--- src/rtl/freq_meter.sv ---
// Gated frequency and duty-cycle meter: counts rising edges and high samples of an
// asynchronous input over a programmable window of clk cycles, then strobes valid.
module freq_meter #(
    parameter  int GATE_CYCLES = 1000,
    parameter  int CNT_W       = 16,
    parameter  int SYNC_STAGES = 2,
    localparam int HIGH_W      = $clog2(GATE_CYCLES + 1)
) (
    input  logic              clk,
    input  logic              rst_n,
    input  logic              sig_in,
    input  logic              start,
    input  logic              continuous,
    input  logic              abort,
    output logic [CNT_W-1:0]  count,
    output logic [HIGH_W-1:0] high_time,
    output logic              overflow,
    output logic              valid,
    output logic              busy
);

    typedef enum logic [1:0] {IDLE, GATE, DONE} state_t;

    state_t                   state;
    logic [SYNC_STAGES-1:0]   sync_q;
    logic                     sig_s;
    logic                     sig_d;
    logic                     rise;
    logic [HIGH_W-1:0]        gate_cnt;
    logic [HIGH_W-1:0]        high_cnt;
    logic [HIGH_W-1:0]        high_nxt;
    logic [CNT_W-1:0]         edge_cnt;
    logic [CNT_W-1:0]         edge_nxt;
    logic                     ovf;
    logic                     ovf_nxt;

    assign sig_s = sync_q[SYNC_STAGES-1];
    assign rise  = sig_s & ~sig_d;

    // Free-running synchronizer so an edge right at window start is already visible.
    always_ff @(posedge clk or negedge rst_n) begin
        if (!rst_n) begin
            sync_q <= '0;
            sig_d  <= 1'b0;
        end else begin
            // NOTE: non-blocking assignments make every flop sample the pre-edge
            // value, which is what turns this into a real shift chain.
            sync_q <= {sync_q[SYNC_STAGES-2:0], sig_in};
            sig_d  <= sig_s;
        end
    end

    // Counter values including the current cycle's sample; used both for the
    // running count and for the result load on the final gate cycle.
    always_comb begin
        // NOTE: defaults first, so no path leaves a variable unassigned (no latch).
        edge_nxt = edge_cnt;
        ovf_nxt  = ovf;
        high_nxt = high_cnt;
        if (rise) begin
            if (&edge_cnt) ovf_nxt = 1'b1;
            else           edge_nxt = edge_cnt + CNT_W'(1);
        end
        if (sig_s) high_nxt = high_cnt + HIGH_W'(1);
    end

    always_ff @(posedge clk or negedge rst_n) begin
        if (!rst_n) begin
            state     <= IDLE;
            gate_cnt  <= '0;
            edge_cnt  <= '0;
            high_cnt  <= '0;
            ovf       <= 1'b0;
            count     <= '0;
            high_time <= '0;
            overflow  <= 1'b0;
            valid     <= 1'b0;
            busy      <= 1'b0;
        end else begin
            case (state)
                IDLE: begin
                    valid <= 1'b0;
                    if (start | continuous) begin
                        state    <= GATE;
                        busy     <= 1'b1;
                        gate_cnt <= '0;
                        edge_cnt <= '0;
                        high_cnt <= '0;
                        ovf      <= 1'b0;
                    end
                end
                GATE: begin
                    if (abort) begin
                        state <= IDLE;
                        busy  <= 1'b0;
                    end else begin
                        gate_cnt <= gate_cnt + HIGH_W'(1);
                        edge_cnt <= edge_nxt;
                        high_cnt <= high_nxt;
                        ovf      <= ovf_nxt;
                        if (gate_cnt == HIGH_W'(GATE_CYCLES - 1)) begin
                            state     <= DONE;
                            valid     <= 1'b1;
                            count     <= edge_nxt;
                            high_time <= high_nxt;
                            overflow  <= ovf_nxt;
                        end
                    end
                end
                DONE: begin
                    valid    <= 1'b0;
                    gate_cnt <= '0;
                    edge_cnt <= '0;
                    high_cnt <= '0;
                    ovf      <= 1'b0;
                    if (continuous) begin
                        state <= GATE;
                    end else begin
                        state <= IDLE;
                        busy  <= 1'b0;
                    end
                end
                default: begin
                    state <= IDLE;
                    valid <= 1'b0;
                    busy  <= 1'b0;
                end
            endcase
        end
    end

endmodule

--- config.mk ---
export PLATFORM = ihp-sg13g2
export DESIGN_NAME = freq_meter
export DESIGN_NICKNAME = d
export VERILOG_FILES = /design/src/rtl/freq_meter.sv
export SDC_FILE = /design/constraint.sdc
export NUM_CORES = 1
export LEC_CHECK = 0
export BUFFER_PORTS_ARGS = -buffer_cell sg13g2_buf_2
export CORE_UTILIZATION = 40
export CTS_CLUSTER_SIZE = 8
export DETAILED_ROUTE_END_ITERATION = 6
export SYNTH_ARGS = -nofsm -noshare
export SYNTH_HDL_FRONTEND = slang
export SYNTH_SLANG_ARGS = --single-unit
--- constraint.sdc ---
create_clock -name clk -period 1.3 [get_ports clk]
set_clock_uncertainty 0.05 [all_clocks]
set_input_delay 0 -clock clk [delete_from_list [all_inputs] [get_ports clk]]
set_output_delay 0 -clock clk [all_outputs]
set_load 0.03 [all_outputs]
==> impl_metrics.env, run 1 <==
export IMPL_cp_top_family="simple AND/OR/NAND/NOR gates"
export IMPL_final_common_cell="o21ai_1"
export IMPL_first_pass_iters=4
export IMPL_dieArea_mm2=0.02648
export IMPL_max_slew_margin_pct=89.37
export IMPL_coreArea_mm2=0.01587
export IMPL_diodes=0
export IMPL_p_per_area_mw_per_mm2=650.1
export IMPL_rsz0062_at_grt="true"
export IMPL_synth_fp_nets=408
export IMPL_area_delta_synth_final_pct=21.52
export IMPL_wl_per_cell_um=22.71
export IMPL_initial_core_util_pct=41.13
export IMPL_dp_hpwl_mm=9.161
export IMPL_netlist_area_mm2=0.006526
export IMPL_placementRows=33
export IMPL_seqCellArea_mm2=0.003482
export IMPL_routabilityCongestion=0.4565
export IMPL_hold_path_class="in -> reg"
export IMPL_grt_max_degree=17
export IMPL_viasPerCell=6.047
export IMPL_max_stage_delay_ns=0.22
export IMPL_endpoint_kind="register"
export IMPL_clk_latency_ns=0.33
export IMPL_synth_cells=402
export IMPL_ys_seq_area_share_pct=53.30
export IMPL_crit_path_start_kind="register"
export IMPL_drv_fanout=1
export IMPL_slew_viol_final=0
export IMPL_critical_path_max_fanout=7
export IMPL_hold_viol_final=0
export IMPL_postSynthAreaPerCell_um2=16.23
export IMPL_grt_pass1_vias=3278
export IMPL_tritoncts="built"
export IMPL_cts_buffers=17
export IMPL_final_area_mm2=0.007931
export IMPL_cts_path_max_buffers=2
export IMPL_max_clock_freq_mhz=761.0
export IMPL_multi_input_area_mm2=0.002778
export IMPL_clockRootBuffer="buf_4"
export IMPL_violations="max-fanout violations, negative setup slack"
export IMPL_ios=35
export IMPL_period_share_pct=101.1
export IMPL_fill_cells=942
export IMPL_cts_sinks=71
export IMPL_arrival_ns=1.48
export IMPL_worst_path_buf_inv=3
export IMPL_final_antenna_net_count=0
export IMPL_r2r_start="edge_cnt[0]$_DFFE_PN0P_"
export IMPL_worstPathRequired_ns=1.46
export IMPL_drc=0
export IMPL_final_nets=535
export IMPL_grt_usage_pct=6.460
export IMPL_vdd_drop_max_mv=5.925
export IMPL_grt_pass1_wl_mm=19.51
export IMPL_path_class="reg -> reg"
export IMPL_path_cells="nand3b_1 > buf_1 > buf_1 > nor3_1 > buf_1 > nor2_1 > o21ai_1 > o21ai_1"
export IMPL_antenna_found_initial=0
export IMPL_ys_seq_elements=71
export IMPL_die_w_um=162.7
export IMPL_vias=3241
export IMPL_post_route_util_pct=49.98
export IMPL_place_port_buffers=34
export IMPL_drive_above_1_share_pct=15.11
export IMPL_startpoint="edge_cnt[0]$_DFFE_PN0P_"
export IMPL_die_y_um=162.7
export IMPL_tap_cells=0
export IMPL_grt_overflow=0
export IMPL_leakage_nw=534.4
export IMPL_path_common_cell="buf_1"
export IMPL_setup_viol=1
export IMPL_tightest_slew_ns=0.2666
export IMPL_hp_start="sig_in"
export IMPL_first_iter_violations=127
export IMPL_ys_types=30
export IMPL_fin_ws_ns=-0.01410
export IMPL_status="complete, but fails checks"
export IMPL_critPathSlowestCell="nor3_1"
export IMPL_yosys_warnings=1
export IMPL_mostFrequentLayoutCells="o21ai_1, dfrbpq_1, buf_1"
export IMPL_cap_violations=0
export IMPL_min_period_ns=1.314
export IMPL_place_area_mm2=0.007263
export IMPL_h_tree_depth=4
export IMPL_drt_wl_total_mm=12.17
export IMPL_cts_clk_slew_worst_paths_ns=0.04
## routing by layer
metal	global-route usage (%)	up-vias	wire length, um
Metal1	-	1715	-
Metal2	15.35	1488	6305
Metal3	10.94	38	5726
Metal4	0	0	139
Metal5	0	-	0
## area by class of cell
cell class / count / area share [%]
Multi-Input combinational cell: 289 / 35.03
Inverter: 23 / 1.579
Sequential cell: 71 / 43.90
Clock inverter: 9 / 0.6177
Clock buffer: 17 / 4.942
Timing Repair Buffer: 127 / 13.93
## cells by family (layout without fill, tap and decap cells)
| group | Yosys count | after routing | synth area share, % |
|---|---|---|---|
| AND/OR/NAND/NOR | 153 | 153 | 20.93 |
| AO/OA/AOI/OAI | 116 | 116 | 16.62 |
| flip-flops | 71 | 71 | 53.30 |
| buffers and inverters | 42 | 176 | 4.420 |
| XOR/XNOR | 15 | 15 | 3.336 |
| multiplexers | 5 | 5 | 1.390 |
## state kept, by name (all words and copies together) (netlist names)
signal and count:
gate_cnt 10, state 2, high_time 10, edge_cnt 16, count 16, ovf 1, busy 1, sync_q 2
high_cnt 10, overflow 1, valid 1, sig_d 1
## power by group
| part | internal (mW) | switching [mW] |
|---|---|---|
| clock network | 0.947 | 0.619 |
| logic | 0.179 | 0.309 |
| registers | 3.05 | 0.0483 |
## synthesized netlist by cell type, drive strengths merged
| cell type | instances | area share (%) |
|---|---|---|
| buf | 19 | 2.5 |
| nand2b | 5 | 0.70 |
| a21o | 7 | 1.4 |
| nand3b | 1 | 0.19 |
| nor3 | 15 | 2.1 |
| nor2 | 29 | 3.3 |
| o21ai | 71 | 9.9 |
| dfrbpq | 71 | 53 |
| mux2 | 5 | 1.4 |
| inv | 23 | 1.9 |
| or4 | 1 | 0.22 |
| nand4 | 10 | 1.7 |
| and3 | 4 | 0.78 |
| xor2 | 3 | 0.67 |
| and4 | 3 | 0.67 |
| nor4 | 9 | 2.0 |
| a22oi | 4 | 0.66 |
| or3 | 1 | 0.19 |
| or2 | 4 | 0.56 |
| xnor2 | 12 | 2.7 |
| a21oi | 34 | 4.7 |
| and2 | 9 | 1.3 |
| nand3 | 14 | 1.9 |
| nand2 | 46 | 5.1 |
| nor2b | 2 | 0.28 |
## what timing repair did
| action | CTS | global route |
|---|---|---|
| hold buffers | 7 | 0 |
| resized for setup | 2 | 14 |
| setup buffers | 0 | 10 |
| setup endpoints to repair | 6 | 48 |
| hold endpoints to repair | 7 | 0 |
| pin swaps | 0 | 6 |
## stage by stage
| step | hold WS, ns | TNS [ns] | total power [mW] | setup WS (ns) | cells |
|---|---|---|---|---|---|
| finish | 0.08280 | -0.01410 | 5.156 | -0.01410 | 536 |
| global route | 0.06336 | -0.5742 | 5.333 | -0.07125 | 536 |
| CTS | 0.06709 | 0 | 5.167 | 0.009738 | 526 |
| detailed placement | 0.04509 | -0.07612 | 3.587 | -0.02993 | 493 |
| global placement | 0.04359 | 0 | 3.571 | 0.004836 | 493 |
| floorplan | -0.01777 | 0 | 3.380 | 0.006535 | 402 |
## worst paths after layout
kind                                            to  slack (ns)  depth (start not counted)
max                        edge_cnt[6]$_DFFE_PN0P_       -0.01                          8
min                            sync_q[0]$_DFF_PN0_        0.08                          2
max reg2reg                edge_cnt[6]$_DFFE_PN0P_       -0.01                          8
min reg2reg                    sync_q[1]$_DFF_PN0_        0.15                          0
max in group asynchronous  high_cnt[4]$_DFFE_PN0P_        0.54                          4
min in group asynchronous        valid$_DFFE_PN0P_        0.20                          2
Note: power is estimated with default switching activity, not from simulation.
==> run 2: changes to the inputs <==
--- a/config.mk
+++ b/config.mk
@@ -6,9 +6,11 @@
 export NUM_CORES = 1
 export LEC_CHECK = 0
 export BUFFER_PORTS_ARGS = -buffer_cell sg13g2_buf_2
+export CORE_MARGIN = 20
 export CORE_UTILIZATION = 40
 export CTS_CLUSTER_SIZE = 8
 export DETAILED_ROUTE_END_ITERATION = 6
+export HOLD_SLACK_MARGIN = 0.1
 export SYNTH_ARGS = -nofsm -noshare
 export SYNTH_HDL_FRONTEND = slang
 export SYNTH_SLANG_ARGS = --single-unit
==> run 2 against run 1 <==
  * The flow finishes with violations (max-fanout violations)
  * Cell area hardly changed
  * Fmax is 4.7% higher
  * Final cell count down 0.75%
  * Die area is 6.2% higher
  * Non-clock buffer count down 4
  * Combinational power decreased by 4%
==> impl_metrics.env, run 2 (synthesized netlist as in run 1, its figures left out) <==
export IMPL_path_class="reg -> reg"
export IMPL_vias=3188
export IMPL_cts_path_max_buffers=2
export IMPL_max_clock_freq_mhz=796.9
export IMPL_rr_worst_depth=7
export IMPL_coreArea_mm2=0.01587
export IMPL_placementRows=33
export IMPL_place_port_buffers=34
export IMPL_place_area_mm2=0.007285
export IMPL_drc=0
export IMPL_grt_pass1_wl_mm=19.41
export IMPL_drive_above_1_share_pct=15.98
export IMPL_worstPathRequired_ns=1.46
export IMPL_routabilityCongestion=0.4789
export IMPL_first_iter_violations=132
export IMPL_total_power_mw=5.145
export IMPL_final_antenna_net_count=0
export IMPL_cts_sinks=71
export IMPL_antenna_found_initial=0
export IMPL_diodes=0
export IMPL_die_y_um=167.7
export IMPL_cts_clk_slew_worst_paths_ns=0.03
export IMPL_dp_hpwl_mm=9.156
export IMPL_violations="max-fanout violations"
export IMPL_path_cells="nand4_1 > nor4_2 > buf_2 > buf_2 > nand3_1 > nand4_1 > a22oi_1"
export IMPL_hold_viol_final=0
export IMPL_cap_violations=0
export IMPL_die_w_um=167.7
export IMPL_final_area_mm2=0.007934
export IMPL_max_slew_margin_pct=90.16
export IMPL_clk_latency_ns=0.34
export IMPL_grt_overflow=0
export IMPL_r2r_end="edge_cnt[12]$_DFFE_PN0P_"
export IMPL_cp_endpoint="edge_cnt[12]$_DFFE_PN0P_"
export IMPL_tightest_slew_ns=0.2468
export IMPL_h_tree_depth=4
export IMPL_final_nets=531
export IMPL_grt_pass1_vias=3250
export IMPL_arrival_ns=1.42
export IMPL_startpoint="edge_cnt[5]$_DFFE_PN0P_"
export IMPL_min_period_ns=1.255
export IMPL_r2r_start="edge_cnt[5]$_DFFE_PN0P_"
export IMPL_crit_path_start_kind="register"
export IMPL_tap_cells=0
export IMPL_p_per_area_mw_per_mm2=648.4
export IMPL_critical_path_max_fanout=5
export IMPL_period_share_pct=96.53
export IMPL_leakage_nw=538.7
export IMPL_hold_path_class="reg -> reg"
export IMPL_viasPerCell=5.992
export IMPL_slew_viol_final=0
export IMPL_tritoncts="built"
export IMPL_status="complete, but fails checks"
export IMPL_area_delta_synth_final_pct=21.57
export IMPL_cts_buffers=17
export IMPL_setup_viol=0
export IMPL_wl_per_cell_um=22.83
export IMPL_first_pass_iters=4
export IMPL_r2r_slack_ns=0.05
export IMPL_endpoint_kind="register"
export IMPL_ios=35
export IMPL_grt_max_degree=17
export IMPL_critPathSlowestCell="nor4_2"
export IMPL_whs_ns=0.1457
export IMPL_max_stage_delay_ns=0.22
export IMPL_mostFrequentLayoutCells="o21ai_1, dfrbpq_1, buf_1"
export IMPL_initial_core_util_pct=41.13
export IMPL_clockRootBuffer="buf_4"
export IMPL_drt_wl_total_mm=12.15
export IMPL_largestRegisters="count: 16 flops, edge_cnt: 16 flops"
export IMPL_final_common_cell="o21ai_1"
export IMPL_post_route_util_pct=50.01
export IMPL_dieArea_mm2=0.02814
export IMPL_vdd_drop_max_mv=8.000
export IMPL_drv_fanout=1
export IMPL_grt_usage_pct=6.012
==> run 2: cell count changes in the layout (fill, tap and decap cells not counted), sizes merged <==
cell / change
buf: -5
dlygate4sd3: +1
==> run 2: how the worst min path moves through the flow <==
stage                                    from  slack [ns]                  end  cells after the start
after global routing      sync_q[0]$_DFF_PN0_        0.16  sync_q[1]$_DFF_PN0_                      0
after global placement                 sig_in        0.04  sync_q[0]$_DFF_PN0_                      1
final                     sync_q[0]$_DFF_PN0_        0.15  sync_q[1]$_DFF_PN0_                      0
after floorplan                        sig_in       -0.02  sync_q[0]$_DFF_PN0_                      0
after CTS                 sync_q[0]$_DFF_PN0_        0.15  sync_q[1]$_DFF_PN0_                      0
after detailed placement               sig_in        0.04  sync_q[0]$_DFF_PN0_                      1
==> run 2: what timing repair did <==
action / CTS / global route
pin swaps: 1 / 1
resized for setup: 1 / 13
hold buffers: 8 / 0
endpoints found under the hold margin: 33 / 0
setup buffers: 1 / 3
endpoints found under the setup margin: 5 / 29
==> run 2: per-layer routing <==
metal / share of wire (%) / routed length [um] / vias to the layer above / GRT usage [%]
Metal5: 0 / 0 / - / 0
Metal4: 1.7 / 203 / 0 / 0.03233
Metal3: 47 / 5761 / 49 / 10.50
Metal2: 51 / 6180 / 1436 / 13.87
Metal1: - / - / 1703 / -
==> run 2: critical path: cells and delay by family, from the launching register on <==
kind            cells  cell delay, ns
simple gates        4            0.59
buf+inv             2            0.24
flops               1            0.19
compound gates      1            0.06
==> run 2: area by class of cell <==
class / count / area (um2)
clock inverter: 9 / 48.99
multi-input combinational: 289 / 2791
timing repair buffer: 123 / 1098
sequential: 71 / 3480
clock buffer: 17 / 391.9
fill: 917 / 7933
inverter: 23 / 125.2
==> run 2: stage by stage <==
step / setup slack (ns) / setup TNS (ns) / cells
floorplan: 0.006535 / 0 / 402
global placement: 0.05827 / 0 / 494
detailed placement: -0.02979 / -0.03642 / 494
CTS: 0.008270 / 0 / 529
global route: -0.003803 / -0.003803 / 532
finish: 0.04515 / 0 / 532
==> run 2: power by group <==
part	switching [mW]	internal, mW
clock	0.618	0.948
sequential	0.0574	3.05
combinational	0.293	0.176
total	0.968	4.18
==> run 3: changes to the inputs <==
--- a/config.mk
+++ b/config.mk
@@ -7,10 +7,11 @@
 export LEC_CHECK = 0
 export BUFFER_PORTS_ARGS = -buffer_cell sg13g2_buf_2
 export CORE_MARGIN = 20
-export CORE_UTILIZATION = 40
+export CORE_UTILIZATION = 53
 export CTS_CLUSTER_SIZE = 8
 export DETAILED_ROUTE_END_ITERATION = 6
 export HOLD_SLACK_MARGIN = 0.1
+export PLACE_DENSITY = 0.78
 export SYNTH_ARGS = -nofsm -noshare
 export SYNTH_HDL_FRONTEND = slang
 export SYNTH_SLANG_ARGS = --single-unit
==> run 3 against run 2 <==
  * The run still ends with max-fanout violations unresolved
  * Global-route usage up 1.5 points
  * Worst hold slack improved by 0.017 ns
  * Sequential cell count unchanged
  * Clock power about the same
  * Setup slack worse by 0.011 ns
  * Sequential share of layout area decreased by 0.27 points
  * Die area fell by 19%
  * Final cell count is 1.1% lower
  * Combinational power is essentially flat
  * Cell area grew 0.62%
  * Critical endpoint is now edge_cnt[14]$_DFFE_PN0P_
  * Largest cell class unchanged
  * Largest power group unchanged
  * Highest routed layer is now Metal5
==> impl_metrics.env, run 3 (synthesized netlist as in run 1, its figures left out) <==
export IMPL_grt_pass1_wl_mm=19.27
export IMPL_min_period_ns=1.266
export IMPL_antenna_found_initial=0
export IMPL_p_per_area_mw_per_mm2=642.2
export IMPL_first_pass_iters=4
export IMPL_hold_path_class="reg -> reg"
export IMPL_drt_wl_total_mm=12.28
export IMPL_largestRegisters="count: 16 flops, edge_cnt: 16 flops"
export IMPL_cap_violations=0
export IMPL_status="complete, but fails checks"
export IMPL_multi_input_area_mm2=0.002849
export IMPL_drc=0
export IMPL_first_iter_violations=206
export IMPL_final_common_cell="o21ai_1"
export IMPL_final_area_mm2=0.007983
export IMPL_route_metal4_wl_um=726
export IMPL_final_antenna_net_count=0
export IMPL_p_switching_mw=0.9545
export IMPL_cts_buffers=17
export IMPL_total_power_mw=5.127
export IMPL_rsz0062_at_grt="true"
export IMPL_seqCellArea_mm2=0.003480
export IMPL_grt_pass1_vias=3248
export IMPL_wl_per_cell_um=23.34
export IMPL_grt_max_degree=17
export IMPL_tritoncts="built"
export IMPL_fill_cells=564
export IMPL_rr_worst_depth=6
export IMPL_wl_metal3_mm=5.172
export IMPL_ios=35
export IMPL_setup_viol=0
export IMPL_h_tree_depth=4
export IMPL_path_cells="nand4_1 > nor4_2 > nand3_1 > buf_1 > or2_1 > a22oi_1"
export IMPL_coreArea_mm2=0.01168
export IMPL_viasPerCell=6.253
export IMPL_seqPwrFrac_pct=60.7
export IMPL_max_stage_delay_ns=0.22
export IMPL_hp_start="sync_q[0]$_DFF_PN0_"
export IMPL_cts_clk_slew_worst_paths_ns=0.03
export IMPL_tightest_slew_ns=0.2212
export IMPL_r2r_slack_ns=0.03
export IMPL_leakage_nw=279.0
export IMPL_critPathSlowestCell="nor4_2"
export IMPL_diodes=0
export IMPL_arrival_ns=1.41
export IMPL_final_nets=525
export IMPL_period_share_pct=97.38
export IMPL_vias=3289
export IMPL_path_class="reg -> reg"
export IMPL_dp_hpwl_mm=9.145
export IMPL_r2r_end="edge_cnt[14]$_DFFE_PN0P_"
export IMPL_clk_latency_ns=0.33
export IMPL_cts_path_max_buffers=2
export IMPL_initial_core_util_pct=55.85
export IMPL_clockRootBuffer="buf_4"
export IMPL_drive_above_1_share_pct=19.01
export IMPL_placementRows=28
export IMPL_violations="max-fanout violations"
export IMPL_worstPathRequired_ns=1.45
export IMPL_crit_path_start_kind="register"
export IMPL_vdd_drop_max_mv=5.162
export IMPL_mostFrequentLayoutCells="o21ai_1, dfrbpq_1, buf_2"
export IMPL_dieArea_mm2=0.02279
export IMPL_critical_path_max_fanout=3
export IMPL_die_w_um=151.0
export IMPL_area_delta_synth_final_pct=22.32
export IMPL_place_area_mm2=0.007201
export IMPL_r2r_start="edge_cnt[7]$_DFFE_PN0P_"
export IMPL_intPower_mw=4.172
export IMPL_drv_fanout=1
export IMPL_die_y_um=151.0
export IMPL_max_slew_margin_pct=91.18
export IMPL_comb_power_share_pct=9.1
export IMPL_whs_ns=0.1627
export IMPL_wl_metal2_mm=6.342
export IMPL_grt_usage_pct=7.553
export IMPL_post_route_util_pct=68.32
export IMPL_slew_viol_final=0
export IMPL_min_path_cells=0
export IMPL_hold_viol_final=0
export IMPL_place_port_buffers=34
export IMPL_cts_sinks=71
export IMPL_clock_power_share_pct=30.2
export IMPL_power_switching_share_pct=18.62
export IMPL_routabilityCongestion=0.4789
export IMPL_whs_endpoint="sync_q[1]$_DFF_PN0_"
export IMPL_tap_cells=0
export IMPL_grt_overflow=0
export IMPL_endpoint_kind="register"
export IMPL_max_clock_freq_mhz=790.0
run 3: changes by cell type in the layout (fill, tap and decap cells not counted), sizes merged:
cell,delta
buf,-6
run 3: stage by stage:
step,cells,setup WS (ns),setup TNS (ns)
after floorplan,402,0.006535,0
after CTS,521,0.009997,0
after global routing,526,-0.06504,-0.4755
final,526,0.03411,0
after global placement,484,0.04609,0
after detailed placement,485,-0.01400,-0.03830
run 3: how the worst max path moves through the flow:
stage                                        from                  endpoint  cells after the start
after CTS                 edge_cnt[0]$_DFFE_PN0P_      count[7]$_DFFE_PN0P_                      6
after detailed placement  edge_cnt[7]$_DFFE_PN0P_   edge_cnt[9]$_DFFE_PN0P_                      7
final                     edge_cnt[7]$_DFFE_PN0P_  edge_cnt[14]$_DFFE_PN0P_                      6
after global placement    edge_cnt[7]$_DFFE_PN0P_  edge_cnt[15]$_DFFE_PN0P_                      6
after floorplan           edge_cnt[4]$_DFFE_PN0P_     count[14]$_DFFE_PN0P_                      5
after global routing      edge_cnt[7]$_DFFE_PN0P_  edge_cnt[10]$_DFFE_PN0P_                      7
run 3: timing repair:
| action | in CTS | in global routing |
|---|---|---|
| endpoints found under the hold margin | 36 | 0 |
| pin swaps | 2 | 15 |
| gates resized for setup | 3 | 32 |
| setup endpoints to repair | 9 | 42 |
| setup buffers | 2 | 6 |
| hold buffers | 8 | 0 |
run 3: power groups by stage:
stage               logic, mW  registers (mW)  clock network [mW]
finish                  0.467            3.11                1.55
global route            0.518            3.12                1.67
CTS                     0.454            3.11                1.58
detailed placement      0.432            3.14                   0
global placement        0.412            3.13                   0
floorplan               0.236            3.14                   0
run 3: final cells by class:
type | count | share of cell area [%]
clock buffer | 17 | 4.909
inverter | 23 | 1.568
multi-input combinational | 289 | 35.68
clock inverter | 9 | 0.6136
timing repair buffer | 117 | 13.64
sequential | 71 | 43.59
run 3: critical path, delay by kind of cell (launching register included):
kind | cells | cell delay [ns]
buf+inv | 1 | 0.11
compound gates | 1 | 0.09
simple gates | 4 | 0.68
flops | 1 | 0.19
run 3: layer usage:
layer | up-vias | part of all wire [%] | global-route usage [%]
Metal5 | - | 0.30 | 0
Metal4 | 5 | 5.9 | 0.4728
Metal3 | 112 | 42 | 11.65
Metal2 | 1466 | 52 | 18.99
Metal1 | 1706 | - | -
